$ cat src/rtl/hazard_forward_unit_if.sv
// hazard_forward_unit_if
//   Groups the decode-side issue/operand signals and the forwarding/stall
//   results of hazard_forward_unit into one bundle.
//
//   Issue handshake: issue_valid is the producer's valid and !stall acts as the
//   consumer's ready. An instruction is accepted into stage 1 on a rising edge
//   only when issue_valid=1, stall=0 and flush=0. A stalled instruction must be
//   held unchanged by decode until stall drops.
//
//   master : decode side (drives issue/operand info, reads results)
//   slave  : hazard_forward_unit
interface hazard_forward_unit_if #(
  parameter int REG_BITS = 5,
  parameter int NSRC     = 2,
  parameter int DEPTH    = 3
);
  localparam int SEL_W = $clog2(DEPTH + 1);

  logic                     flush;
  logic                     issue_valid;
  logic [REG_BITS-1:0]      issue_dst;
  logic                     issue_we;
  logic                     issue_is_load;
  logic [NSRC*REG_BITS-1:0] src_reg;
  logic [NSRC-1:0]          src_used;
  logic [NSRC*SEL_W-1:0]    fwd_sel;
  logic                     stall;
  logic [15:0]              stall_count;

  modport master (
    output flush, issue_valid, issue_dst, issue_we, issue_is_load,
    output src_reg, src_used,
    input  fwd_sel, stall, stall_count
  );

  modport slave (
    input  flush, issue_valid, issue_dst, issue_we, issue_is_load,
    input  src_reg, src_used,
    output fwd_sel, stall, stall_count
  );
endinterface

$ cat src/rtl/hazard_forward_unit.sv
// hazard_forward_unit
//   Tracks DEPTH in-flight pipeline stages (stage 1 = EX ... stage DEPTH = WB)
//   and, for every source operand of the instruction in decode, selects the
//   youngest in-flight producer to forward from, or requests a stall when that
//   producer is a load whose data is not available yet.
//
// Ports
//   clock    : single clock, all state on the rising edge
//   reset_n  : asynchronous active-low reset, clears stage valids and counter
//   bus      : hazard_forward_unit_if.slave
//                flush        - kill every in-flight entry on the next edge
//                issue_*      - decode instruction description
//                src_reg/used - NSRC operands, operand i at [i*REG_BITS +: REG_BITS]
//                fwd_sel      - per operand: 0 = register file, k = stage k
//                stall        - hold decode, bubble into stage 1
//                stall_count  - saturating count of stalled cycles
module hazard_forward_unit #(
  parameter int REG_BITS   = 5,
  parameter int NSRC       = 2,
  parameter int DEPTH      = 3,
  parameter int LOAD_READY = 2
) (
  input logic               clock,
  input logic               reset_n,
  hazard_forward_unit_if.slave bus
);

  localparam int SEL_W = $clog2(DEPTH + 1);

  // Stage entries, index k = stage k.
  logic [DEPTH:1]      vld_q, vld_d;
  logic [DEPTH:1]      we_q, we_d;
  logic [DEPTH:1]      ld_q, ld_d;
  logic [REG_BITS-1:0] dst_q [1:DEPTH];
  logic [REG_BITS-1:0] dst_d [1:DEPTH];
  logic [15:0]         cnt_q, cnt_d;

  logic [NSRC*SEL_W-1:0] fwd_sel_w;
  logic [NSRC-1:0]       stall_req;
  logic                  stall_w;

  // ---------------------------------------------------------------------------
  // Forwarding select / stall request per operand.
  // Stages are scanned from oldest to youngest so the last hit recorded is the
  // youngest producer; older producers of the same register are shadowed.
  // ---------------------------------------------------------------------------
  always_comb begin
    fwd_sel_w = '0;
    stall_req = '0;
    for (int i = 0; i < NSRC; i++) begin
      logic [REG_BITS-1:0] src;
      logic                hit;
      logic                hit_ready;
      logic [SEL_W-1:0]    hit_stage;
      src       = bus.src_reg[i*REG_BITS +: REG_BITS];
      hit       = 1'b0;
      hit_ready = 1'b0;
      hit_stage = '0;
      for (int k = DEPTH; k >= 1; k--) begin
        if (vld_q[k] && we_q[k] && (dst_q[k] == src)) begin
          hit       = 1'b1;
          hit_stage = SEL_W'(k);
          // A load only has its data once it has reached LOAD_READY.
          hit_ready = !ld_q[k] || (k >= LOAD_READY);
        end
      end
      // Register 0 is hard-wired, and unused operands never need data.
      if (bus.src_used[i] && (src != '0) && hit) begin
        if (hit_ready) begin
          fwd_sel_w[i*SEL_W +: SEL_W] = hit_stage;
        end else begin
          stall_req[i] = 1'b1;
        end
      end
    end
  end

  // A flush kills the decode instruction too, so it can never stall.
  assign stall_w = bus.issue_valid && (|stall_req) && !bus.flush;

  // ---------------------------------------------------------------------------
  // Stage advance. Payload fields shift every cycle; only valid decides
  // whether an entry is live, so bubbles and flushes touch valid alone.
  // ---------------------------------------------------------------------------
  always_comb begin
    vld_d    = vld_q;
    we_d     = we_q;
    ld_d     = ld_q;
    dst_d    = dst_q;
    vld_d[1] = bus.issue_valid && !stall_w;
    we_d[1]  = bus.issue_we;
    ld_d[1]  = bus.issue_is_load;
    dst_d[1] = bus.issue_dst;
    for (int k = 2; k <= DEPTH; k++) begin
      vld_d[k] = vld_q[k-1];
      we_d[k]  = we_q[k-1];
      ld_d[k]  = ld_q[k-1];
      dst_d[k] = dst_q[k-1];
    end
    if (bus.flush) begin
      vld_d = '0;
    end
  end

  // Saturating stall counter; flush only matters through stall itself.
  always_comb begin
    cnt_d = cnt_q;
    if (stall_w && (cnt_q != 16'hFFFF)) begin
      cnt_d = cnt_q + 16'd1;
    end
  end

  always_ff @(posedge clock or negedge reset_n) begin
    if (!reset_n) begin
      vld_q <= '0;
      we_q  <= '0;
      ld_q  <= '0;
      for (int k = 1; k <= DEPTH; k++) begin
        dst_q[k] <= '0;
      end
      cnt_q <= 16'd0;
    end else begin
      vld_q <= vld_d;
      we_q  <= we_d;
      ld_q  <= ld_d;
      for (int k = 1; k <= DEPTH; k++) begin
        dst_q[k] <= dst_d[k];
      end
      cnt_q <= cnt_d;
    end
  end

  // With reset low every valid is already clear, so selects and stall are 0.
  assign bus.fwd_sel     = fwd_sel_w;
  assign bus.stall       = stall_w;
  assign bus.stall_count = cnt_q;

endmodule
$ cat src/flat_wrapper.sv
// flat-port wrapper written by rule: the top's interface ports become plain ports
module hazard_forward_unit_flat 
#(
  parameter int REG_BITS   = 5,
  parameter int NSRC       = 2,
  parameter int DEPTH      = 3,
  parameter int LOAD_READY = 2
)
  (clock, reset_n, bus_flush, bus_issue_valid, bus_issue_dst, bus_issue_we, bus_issue_is_load, bus_src_reg, bus_src_used, bus_fwd_sel, bus_stall, bus_stall_count);
  hazard_forward_unit_if #(.REG_BITS(REG_BITS), .NSRC(NSRC), .DEPTH(DEPTH)) bus_i ();
  input logic clock;
  input logic reset_n;
  input wire logic [$bits(bus_i.flush)-1:0] bus_flush;
  input wire logic [$bits(bus_i.issue_valid)-1:0] bus_issue_valid;
  input wire logic [$bits(bus_i.issue_dst)-1:0] bus_issue_dst;
  input wire logic [$bits(bus_i.issue_we)-1:0] bus_issue_we;
  input wire logic [$bits(bus_i.issue_is_load)-1:0] bus_issue_is_load;
  input wire logic [$bits(bus_i.src_reg)-1:0] bus_src_reg;
  input wire logic [$bits(bus_i.src_used)-1:0] bus_src_used;
  output wire logic [$bits(bus_i.fwd_sel)-1:0] bus_fwd_sel;
  output wire logic [$bits(bus_i.stall)-1:0] bus_stall;
  output wire logic [$bits(bus_i.stall_count)-1:0] bus_stall_count;
  assign bus_i.flush = bus_flush;
  assign bus_i.issue_valid = bus_issue_valid;
  assign bus_i.issue_dst = bus_issue_dst;
  assign bus_i.issue_we = bus_issue_we;
  assign bus_i.issue_is_load = bus_issue_is_load;
  assign bus_i.src_reg = bus_src_reg;
  assign bus_i.src_used = bus_src_used;
  assign bus_fwd_sel = bus_i.fwd_sel;
  assign bus_stall = bus_i.stall;
  assign bus_stall_count = bus_i.stall_count;
  hazard_forward_unit #(.REG_BITS(REG_BITS), .NSRC(NSRC), .DEPTH(DEPTH), .LOAD_READY(LOAD_READY)) u_core (.clock(clock), .reset_n(reset_n), .bus(bus_i));
endmodule
$ cat config.mk
export PLATFORM = ihp-sg13g2
export DESIGN_NAME = hazard_forward_unit_flat
export DESIGN_NICKNAME = d
export VERILOG_FILES = /design/src/rtl/hazard_forward_unit_if.sv /design/src/rtl/hazard_forward_unit.sv /design/src/flat_wrapper.sv
export SDC_FILE = /design/constraint.sdc
export NUM_CORES = 1
export LEC_CHECK = 0
export BUFFER_PORTS_ARGS = -buffer_cell sg13g2_buf_2
export CAP_MARGIN = 20
export CORE_ASPECT_RATIO = 1.5
export CORE_MARGIN = 24
export CORE_UTILIZATION = 41
export DETAILED_ROUTE_END_ITERATION = 8
export GPL_TIMING_DRIVEN = 0
export PLACE_DENSITY = 0.64
export SLEW_MARGIN = 20
export SYNTH_ARGS = -nofsm -noshare
export SYNTH_HDL_FRONTEND = slang
export SYNTH_SLANG_ARGS = --single-unit
$ cat constraint.sdc
create_clock -name clock -period 1.8 [get_ports clock]
set_input_delay 0.36 -clock clock [delete_from_list [all_inputs] [get_ports clock]]
set_output_delay 0.36 -clock clock [all_outputs]
set_load 0.01 [all_outputs]
Word-level counts from Yosys, hierarchy flattened
Index checks and enable logic that the tools add are counted.
{"block": "totals", "out_inout_bits": 21, "input_bits": 23, "register_bits": 38, "wordCells": 61}
{"block": "op_classes", "muxes": 23, "reduce_logical": 23, "n_eq_ne": 7, "addsub": 1}
{"cell": "$eq A5 B5 Y1", "count": 6}
{"cell": "$mux W2", "count": 10}
{"cell": "$logic_and A1 B1 Y1", "count": 17}
{"cell": "$add A16 B1 Y16 const B", "count": 1}
{"cell": "$ne A16 B16 Y1 const B", "count": 1}
{"cell": "$mux W1", "count": 12}
{"cell": "$reduce_bool A5 Y1", "count": 2}
{"cell": "$logic_not A1 Y1", "count": 3}
{"cell": "$mux W3", "count": 1}
{"cell": "$reduce_or A2 Y1", "count": 1}

Longest topological paths before layout
Gate-level depths: netlist (run 1).
{"block": "logic_depth", "word_depth": 13, "depth_mapped": 7, "depth_no_buf": 5}

Worst setup path before layout (run 1)
OpenSTA, ideal clock, no wires.
{"block": "synth_path", "path_kind": "input-to-output", "start": "input bus_src_reg[5]", "end": "output bus_stall", "cell_stages": 6, "setup_slack_ps": 377, "t_arrival_ps": 1063, "required_ps": 1440, "path_cell_list": "nor4_1 > a221oi_1 > a22oi_1 > buf_4 > buf_4 > nor2_1"}
{"block": "synth_between", "elab_chain_len": 10}
{"element": "from (decl)", "line_no": "flat_wrapper.sv:18", "source": "input wire logic [$bits(bus_i.src_reg)-1:0] bus_src_reg;"}
{"element": "$eq A5 B5 Y1", "line_no": "hazard_forward_unit.sv:60", "source": "if (vld_q[k] && we_q[k] && (dst_q[k] == src)) begin"}
{"element": "$logic_and A1 B1 Y1", "line_no": "hazard_forward_unit.sv:60"}
{"element": "$mux W1 (3 in series)", "line_no": "hazard_forward_unit.sv:60"}
{"element": "$mux W1 / $logic_and A1 B1 Y1 (equally long branches)", "line_no": "hazard_forward_unit.sv:69, hazard_forward_unit.sv:68"}
{"element": "$mux W1 (*)", "line_no": "hazard_forward_unit.sv:68", "source": "if (bus.src_used[i] && (src != '0) && hit) begin"}
{"element": "$reduce_or A2 Y1 (*)", "line_no": "hazard_forward_unit.sv:79", "source": "assign stall_w = bus.issue_valid && (|stall_req) && !bus.flush;"}
{"element": "$logic_and A1 B1 Y1 (*) (2 in series)", "line_no": "hazard_forward_unit.sv:79"}
{"element": "to (decl)", "line_no": "flat_wrapper.sv:21", "source": "output wire logic [$bits(bus_i.stall)-1:0] bus_stall;"}
Every way passes the cells marked *; elsewhere a longest branch is shown, timed or not.

Worst setup path after layout (run 1)
{"block": "layout_path", "start": "input bus_src_reg[1]", "end": "output bus_stall"}
The elaborated chain is that of the path after synthesis.

==> impl_results.md, run 1 <==
* Die Y at around 160 microns
* Max frequency at 0.584 GHz
* DRT antenna net count at 0
* Syn_nets at 200
* CP Max Fanout at 8
* Max-Cap Viols at 0
* H-tree levels at 3
* Worst-path clk slew at about 0.04 ns
* Critical Path, Cell by Cell: buf_2 -> xor2_1 -> nor4_2 -> a22oi_1 -> buf_4 -> buf_4 -> buf_4 -> nor2_1 -> buf_2
* Starting Density at a little over two fifths
* RSZ-0062 raised after global routing: no
* Number of buffers created by CTS at 9
* Core Util, Final at about half
* Grt total ovfl at 0
* Crit-path slowest cell: nor4_2
* First-pass GRT wire length at 10.5 mm
* RePlAce Congestion at about 0.55
* Final wirelength at 6.82 mm
* Initial antenna violation count at 0
* Die width at 123 microns
* # rows at 29
* Min Tclk post-route at 1.71 ns
* Synth top cells by count: dfrbpq_1, xor2_1, nor4_1
* Vias in the first global route at about 1.6k
* Vias/cell at roughly 6
* Top post-synthesis cells by area: dfrbpq_1, xor2_1, nor4_1, nor4_2, xnor2_1
* Worst vdd ir at roughly 3.1 mV
* Sequential area share after synthesis at a little over half
* Core area at ~0.0083 sq mm
* Drc violations at 0
* Die area at 0.0199 sq mm
* GRT Overall Usage at under 10%
* Least-Margin Pin Slew at ~0.28 ns
* Wire per inst at approximately 28 microns
* CTS max path bufs at 2
* Worst Skew at 0.00454 ns
* Crit path launch type: input pin
* Arr. time, crit path at about 1.4 ns
* Most common cell on crit path: buf_4
* Detailed Place HPWL at approximately 5.4 mm
* Main synth FF type: dfrbpq_1
* TritonRoute pass-1 iters at 4
* Skew-Pair Late Insertion Delay at around 0.22 ns
* Post-Syn Area per Cell at just under 20 sq um
* Final hold violations at 0
* CP max stage delay at roughly 0.17 ns
* Status: finished clean
* Pwr/cell area at a little under 400 mW/mm^2
* CTS tree: done
* Rel. slew slack at approximately nine tenths
* NumNets Final at about 260
* Number of I/O pins at between 40 and 50
* Yosys synthesis warning count at 1
* Register bit total from synthesis at 38
* Area grow syn2layout at 18.9%
* Detailed-route via count at 1,430
* Ant diodes at 0
* Setup crit end kind: output pin
* Synth top area share at a little over half
* Starting DRT DRC Count at between 50 and 60
* Pin count of the biggest net entering global routing at 9
* Cell count after synthesis at 177
* Tot Pwr at 1630 uW
* Count leader, synth: dfrbpq_1
* CP required at 1.44 ns
* Synth area leader: dfrbpq_1
* Final setup vio count at 0
* Share of layout cells above drive strength 1 at roughly 29%
* # Taps at 0
* Port bufs at 43
* LEAKAGE at between 0.2 and 0.3 uW
* Type of the tightest min-delay check: flop to flop
* Post-synthesis cell type count at 25
* CTS sink count at 38
* Pins over their fanout limit at 0
* Critical path class: input pin to output pin
* Fillers at roughly 480
* Synthesized cell area at between 0.003 and 0.004 sq mm
* Clock Tree Root: buf_4
* Slew Limit Fails at 0
* Period utilization at 95.0%
-- state kept, by name, indices dropped and copies added (netlist names) --
name	flops
u_core.we_q	3
u_core.dst_d	10
u_core.dst_q	5
u_core.bus.stall_count	16
u_core.ld_q	1
u_core.vld_q	3
-- power breakdown --
part	internal (uW)	switching, uW	total, uW
combinational	47.2	54.7	102
sequential	1140	15.4	1160
clock	186	183	369
-- area by class of cell --
class | instances | area, sq um | share of cell area, %
Timing Repair Buffer | 53 | 470 | 11.3
Clock inverter | 2 | 10.9 | 0.262
Clock buffer | 9 | 131 | 3.15
Sequential cell | 38 | 1860 | 44.9
Multi-Input combinational cell | 128 | 1590 | 38.2
Inverter | 7 | 38.1 | 0.917
Buffer | 4 | 52.6 | 1.27
-- kinds of logic after synthesis --
family	synth area share [%]
buffers and inverters	2.60
XOR/XNOR	17.9
flip-flops	53.3
multiplexers	1.04
AO/OA/AOI/OAI	2.54
AND/OR/NAND/NOR	22.6
-- per-layer routing --
layer	share of wire [%]	wire length [microns]	vias to the layer above	track usage [%]
Metal3	40	2740	24	7.35
Metal4	2.5	170	0	0
Metal1	-	-	784	-
Metal5	0	0	-	0
Metal2	57	3900	622	13.0
-- metrics by stage --
stage                     setup slack (ns)  setup TNS (ns)  hold slack (ns)  cells  instance area, sq um
after floorplan                      0.377               0            0.203    177                  3490
after global placement              0.0793               0            0.212    220                  3880
after detailed placement            -0.113          -0.113            0.214    228                  3940
after CTS                           0.0253               0            0.210    239                  4110
after global routing                0.0116               0            0.191    241                  4150
final                               0.0891               0            0.221    241                  4150
-- cells in the final DEF, fill, tap and decap left out, types with 6 or more instances in the layout --
cell type,Yosys,final
nand2_1,12,11
xnor2_1,7,7
or2_1,7,7
nor4_2,5,9
dfrbpq_1,38,37
nand3_1,7,7
buf_2,1,44
buf_4,3,13
nor4_1,18,14
inv_1,7,9
buf_1,0,9
nand4_1,6,6
xor2_1,36,36
-- repair_timing --
item | 4_1_cts | 5_1_grt
resized for setup | 3 | 5
setup endpoints to repair | 1 | 1
setup buffers | 0 | 2
hold buffers | 0 | 0
-- path summary, 6_finish.rpt --
kind | from | slack, ns | cells past startpoint | end
worst max-delay path | bus_src_reg[1] | 0.09 | 9 | bus_stall
worst min-delay path | u_core.we_q[2]$_DFF_PN0_ | 0.22 | 0 | u_core.we_q[3]$_DFF_PN0_
worst max register to register | u_core.dst_d[7]$_DFF_PN0_ | 0.40 | 7 | u_core.bus.stall_count[14]$_DFFE_PN0P_
worst min register to register | u_core.we_q[2]$_DFF_PN0_ | 0.22 | 0 | u_core.we_q[3]$_DFF_PN0_
max in group asynchronous | reset_n | 0.76 | 4 | u_core.we_q[1]$_DFF_PN0_
min in group asynchronous | reset_n | 0.48 | 2 | u_core.bus.stall_count[6]$_DFFE_PN0P_
-- worst max-delay path: cells and delay by family --
| family | cells | cell delay [ns] |
|---|---|---|
| AND/OR/NAND/NOR | 2 | 0.26 |
| XOR/XNOR | 1 | 0.14 |
| AO/OA/AOI/OAI | 1 | 0.10 |
| buffers and inverters | 5 | 0.49 |
(Power assumes the default switching activity.)
==> run 2, diff against run 1 <==
ABC_AREA = 1   (was default)
==> run 2 against run 1 <==
Compared with the run above: die area increased by 1.6%; clock-buffer cell count stayed put; routed wire length up 13%; utilization rose by 1.6 points; first-iteration DRC count up 150%; register-to-register slack got worse by 0.23 ns; global-route usage increased by 0.46 points; sequential share of layout area is 1.6 points lower; worst hold slack got worse by 0.014 ns; critical path depth grew 2; critical path type unchanged; highest routed layer is now Metal5; power up 0.37%.
==> impl_results.md, run 2 <==
* Status: finished clean
* Final wirelength at a little under 8 mm
* Wire per inst at ~25 microns
* Post-synthesis cell type count at 23
* Main synth FF type: dfrbpq_1
* Synth top area share at between 50% and 60%
* Count leader, synth: dfrbpq_1
* Post-synthesis xor/xnor area fraction at 6.09%
* Area grow syn2layout at 20.5%
* Hold_buf cts at 0
* DP Worst Slack at -0.359 ns
* Setup crit end kind: output pin
* Slew Limit Fails at 0
* Syn_nets at approximately 260
* Detailed-route via count at between 1.5k and 2k
* Final setup vio count at 0
* Ant diodes at 0
* Cell count after synthesis at 232
* Post-synthesis compound-gate area fraction at roughly a tenth
* Port bufs at 43
* Max-Cap Viols at 0
* First-pass GRT wire length at 11.6 mm
* Multiplexer share of the synthesized area at 0%
* Pins over their fanout limit at 0
* DRT antenna net count at 0
* Starting DRT DRC Count at ~140
* Tot Pwr at approximately 1600 uW
* Simple-gate share of the synthesized area at between 20 and 30%
* Yosys synthesis warning count at 1
* Post-Syn Area per Cell at between 15 and 20 sq um
* Commonest non-fill, non-tap cells in the layout: buf_2, nand2_1, dfrbpq_1
* Synth top cells by count: dfrbpq_1, nand2_1, inv_1
* Critical path class: input pin to output pin
* # rows at 29
* Least-Margin Pin Slew at about 0.27 ns
* Core area at around 0.0083 sq mm
* Most common cell after layout, fill and taps aside: buf_2
* Max reg flops at 16
* Vias in the first global route at approximately 1.7k
* Clock Tree Root: buf_4
* Largest family of logic cells by synthesized area: simple AND/OR/NAND/NOR gates
* Period utilization at 93.6%
* Rel. slew slack at a little under 90%
* Die width at around 120 microns
* Synth area leader: dfrbpq_1
* Number of I/O pins at 44
* Die area at just over 0.02 sq mm
* Type of the tightest min-delay check: flop to flop
* Sequential area share after synthesis at a little over half
* CTS sink count at 38
* CP Max Fanout at 5
* Max frequency at 0.594 GHz
* LEAKAGE at approximately 0.27 uW
* Worst vdd ir at roughly 3.6 mV
* Register bit total from synthesis at 38
* Worst Skew at 0.00471 ns
* Initial antenna violation count at 0
* Detailed Place HPWL at a little over 6 mm
* Setup WS post-layout at about 0.12 ns
* Number of buffers created by CTS at 9
* Arr. time, crit path at 1.32 ns
* Top post-synthesis cells by area: dfrbpq_1, nand2_1, inv_1, nor2_1, a21oi_1
* Min Tclk post-route at ~1.7 ns
* # Taps at 0
* Synthesized cell area at around 0.0036 sq mm
* Share of layout cells above drive strength 1 at between 20% and 30%
* CTS max path bufs at 2
* H-tree levels at 3
* NumNets Final at ~330
* Grt total ovfl at 0
* Skew-Pair Late Insertion Delay at 0.22 ns
* Final hold violations at 0
* Vias/cell at approximately 6.0
* Worst-path clk slew at about 0.040 ns
* CTS tree: done
* Drc violations at 0
* TritonRoute pass-1 iters at 4
* Die Y at approximately 160 microns
* Crit path launch type: input pin
* CP required at approximately 1.4 ns
* Pin count of the biggest net entering global routing at 9
* GRT Overall Usage at 5.37%
* Pwr/cell area at between 300 and 400 mW/mm^2
* RePlAce Congestion at around 0.53
* Starting Density at 43.0%
[run 2: changes by cell type after synthesis, sizes merged, moves of 8 or more]
cell,delta
nor4,-20
nand2,+24
xor2,-29
inv,+27
nor2,+22
o21ai,+9
nand3,+8
a21oi,+12
[run 2: area by class of cell]
| cell class | instances | area, sq um |
|---|---|---|
| plain buffers | 3 | 52.6 |
| inverters | 34 | 189 |
| flip-flops and latches | 38 | 1870 |
| multi-input cells | 157 | 1500 |
| clock buffers | 9 | 131 |
| fillers | 503 | 4000 |
| repair buffers | 63 | 561 |
| clock inverters | 2 | 10.9 |
[run 2: through the flow]
step | utilization [%] | hold WS (ns) | setup TNS (ns) | area [sq um] | cells
floorplan | - | 0.193 | 0 | 3580 | 232
global placement | 47.7 | 0.199 | -0.732 | 3970 | 275
detailed placement | 48.6 | 0.196 | -3.99 | 4040 | 285
CTS | 51.0 | 0.207 | 0 | 4240 | 302
global route | 51.9 | 0.188 | -0.0380 | 4310 | 306
finish | 51.9 | 0.207 | 0 | 4310 | 306
[run 2: metal layers]
layer / up-vias / track usage [%] / wire length (microns)
Metal3: 51 / 7.45 / 3130
Metal2: 819 / 15.0 / 4320
Metal1: 953 / - / -
Metal5: - / 0 / 9
Metal4: 2 / 0 / 261
[run 2: cell families after synthesis]
logic type	Yosys count
xor gates and xnor gates	15
DFF	38
and+or+nand+nor	108
buffers and inverters	37
AOI/OAI and AO/OA	34
[run 2: what timing repair did]
item	4_1_cts	5_1_grt
setup buffers	6	4
pin swaps	4	6
resized for setup	4	9
endpoints found under the setup margin	13	13
[run 2: path summary, 6_finish.rpt]
check	end	slack (ns)	from	cells past startpoint
min in group asynchronous	u_core.dst_d[5]$_DFF_PN0_	0.44	reset_n	2
hold / removal	u_core.we_q[2]$_DFF_PN0_	0.21	u_core.we_q[1]$_DFF_PN0_	0
setup reg to reg	u_core.bus.stall_count[5]$_DFFE_PN0P_	0.17	u_core.bus.stall_count[2]$_DFFE_PN0P_	14
max in group asynchronous	u_core.we_q[2]$_DFF_PN0_	0.89	reset_n	4
hold reg to reg	u_core.we_q[2]$_DFF_PN0_	0.21	u_core.we_q[1]$_DFF_PN0_	0
setup / recovery	bus_stall	0.12	bus_src_reg[0]	11
[run 2: worst max-delay path, stage by stage]
cell and delay, ns:
buf_2 0.10, inv_1 0.07, nor2_1 0.05, nor4_2 0.14, nand3_1 0.14, nor2_2 0.08, nand2b_1 0.07, nand2_1 0.08
nand2_2 0.09, inv_2 0.06, buf_2 0.09
[run 2: report_power, final]
group | switching (uW) | total (uW) | internal [uW]
Clock | 185 | 371 | 186
Sequential | 15.6 | 1170 | 1150
Combinational | 54.6 | 95.5 | 40.9
==> run 3, diff against run 2 <==
CORE_ASPECT_RATIO = 1.4   (was 1.5)
==> run 3 against run 2 <==
Compared with the run above: utilization is 1.9 points higher; flip-flop and latch count stayed put; clock-buffer cell count stayed put; power is 0.32% higher; register-to-register slack worse by 0.02 ns; fmax hardly changed; setup slack worse by 0.0012 ns; clock power hardly changed; die area is 0.29% lower; routed wire length is 0.88% higher; worst hold slack better by 0.0048 ns.
==> impl_results.md, run 3 (same netlist as run 2, synthesis figures left out) <==
* Critical path class: input pin to output pin
* Initial antenna violation count at 0
* Pins over their fanout limit at 0
* Least-Margin Pin Slew at 0.245 ns
* Detailed-route via count at between 1.5k and 2k
* Crit-path slowest cell: nand3_1
* Setup WS post-layout at around 0.11 ns
* Clock Tree Root: buf_4
* H-tree levels at 3
* NumNets Final at between 300 and 400
* Max frequency at 0.593 GHz
* RSZ-0062 raised after global routing: yes
* Type of the tightest min-delay check: flop to flop
* Drc violations at 0
* CTS tree: done
* Die width at 127 microns
* Worst vdd ir at between 7 and 8 mV
* DRT antenna net count at 0
* Core area at between 0.008 and 0.009 sq mm
* Detailed Place HPWL at about 6.0 mm
* LEAKAGE at about 0.26 uW
* Crit path buffers/inverters at 4
* Rel. slew slack at around nine tenths
* Commonest non-fill, non-tap cells in the layout: buf_2, nand2_1, dfrbpq_1
* Metal3 wire length at around 2.9 mm
* Reg-to-Reg End: u_core.bus.stall_count[11]$_DFFE_PN0P_
* RePlAce Congestion at approximately 0.51
* Top Layer Used: Metal4
* Cells on worst reg2reg path at 14
* Area grow syn2layout at 25.3%
* Setup TNS at 0 ns
* Die area at approximately 0.02 sq mm
* Number of I/O pins at 44
* Max reg flops at 16
* Setup crit end kind: output pin
* CTS max path bufs at 2
* Pin count of the biggest net entering global routing at 9
* Routed wl Metal4 at 319 microns
* Vias/cell at 5.61
* Pwr/cell area at around 370 mW/mm^2
* Status: finished clean
* CP Max Fanout at 5
* Wl on Metal2 at 4.55 mm
* Starting Density at a little over two fifths
* CP delay by family, top: simple AND/OR/NAND/NOR gates
* Register Area at 0.00187 sq mm
* Worst-path clk slew at ~0.04 ns
* CP Depth at 11
* Slew Limit Fails at 0
* Setup crit start: bus_src_reg[0]
* Flop-to-flop setup slack at 0.15 ns
* First-pass GRT wire length at roughly 12 mm
* Share of layout cells above drive strength 1 at around 27%
* CP max stage delay at 0.17 ns
* Die Y at between 150 and 200 microns
* DP Worst Slack at -0.368 ns
* CP required at 1.44 ns
* Wire per inst at ~24 microns
* Skew-Pair Late Insertion Delay at between 0.2 and 0.25 ns
* # rows at 28
* Final setup vio count at 0
* Final hold violations at 0
* Final wirelength at approximately 7.8 mm
* Max-Cap Viols at 0
* Crit path launch type: input pin
* Tot Pwr at 1640 uW
* # Taps at 0
* Worst Skew at roughly 0.0053 ns
* Port bufs at 43
* Grt total ovfl at 0
* CP Capture Point: bus_stall
* Arr. time, crit path at roughly 1.3 ns
* Most common cell after layout, fill and taps aside: buf_2
* Vias in the first global route at roughly 1.8k
* CTS sink count at 38
* Starting DRT DRC Count at between 100 and 150
* Number of buffers created by CTS at 9
* GRT Overall Usage at 5.23%
* Reg2reg start: u_core.bus.stall_count[1]$_DFFE_PN0P_
* Multi-input logic area at 0.00154 sq mm
* TritonRoute pass-1 iters at 4
* Min Tclk post-route at approximately 1.7 ns
* Fillers at around 510
* Ant diodes at 0
* Critical Path, Cell by Cell: buf_4 -> inv_2 -> nor2_2 -> nor4_2 -> nand3_1 -> nor2_2 -> nand2b_1 -> nand2_2 -> nand2_2 -> inv_4 -> buf_8
* Period utilization at between 90% and 100%
==> run 3: changes by cell type in the layout (fill, tap and decap cells not counted), sizes merged <==
cell  before  now
buf       75   88
==> run 3: layout make-up <==
cell class	count	share of cell area, %
repair buffers	76	14.9
multi-input cells	157	34.5
plain buffers	3	1.17
inverters	34	4.54
flip-flops and latches	38	41.8
clock inverters	2	0.243
clock buffers	9	2.92
==> run 3: power by group <==
part	internal, uW	switching, uW
combinational	43.0	53.6
sequential	1150	16.9
clock	186	186
==> run 3: worst register-to-register path: cells and delay by family, from the launching register on <==
kind                   cells  stage delay [ns]
AND/OR/NAND/NOR            8             0.88
buffers and inverters      6             0.46
flip-flops                 1             0.21
==> run 3: per-stage QoR <==
step | hold slack, ns | cells | utilization, % | area (sq um)
floorplan | 0.193 | 232 | - | 3580
detailed placement | 0.202 | 286 | 48.6 | 4050
global route | 0.190 | 319 | 53.8 | 4480
global placement | 0.194 | 275 | 47.6 | 3970
finish | 0.212 | 319 | 53.8 | 4480
CTS | 0.206 | 307 | 51.5 | 4290
==> run 3: worst min path at each step <==
stage                                            to  cells after the start                     start  slack [ns]
after floorplan            u_core.we_q[2]$_DFF_PN0_                      0  u_core.we_q[1]$_DFF_PN0_        0.19
after global routing       u_core.we_q[1]$_DFF_PN0_                      1              bus_issue_we        0.19
after detailed placement   u_core.we_q[2]$_DFF_PN0_                      0  u_core.we_q[1]$_DFF_PN0_        0.20
after CTS                 u_core.dst_d[9]$_DFF_PN0_                      1          bus_issue_dst[4]        0.21
final                      u_core.we_q[2]$_DFF_PN0_                      0  u_core.we_q[1]$_DFF_PN0_        0.21
after global placement     u_core.we_q[3]$_DFF_PN0_                      0  u_core.we_q[2]$_DFF_PN0_        0.19
==> run 3: metal layers <==
layer	GRT usage, %	up-vias
Metal2	14.0	770
Metal3	7.58	43
Metal4	0	0
Metal5	0	-
Metal1	-	975
==> run 3: what timing repair did <==
item / CTS / global route
hold buffers: 0 / 0
setup endpoints to repair: 14 / 14
gates cloned: 0 / 0
setup buffers: 10 / 13
gates resized for setup: 6 / 27
pin swaps: 6 / 11
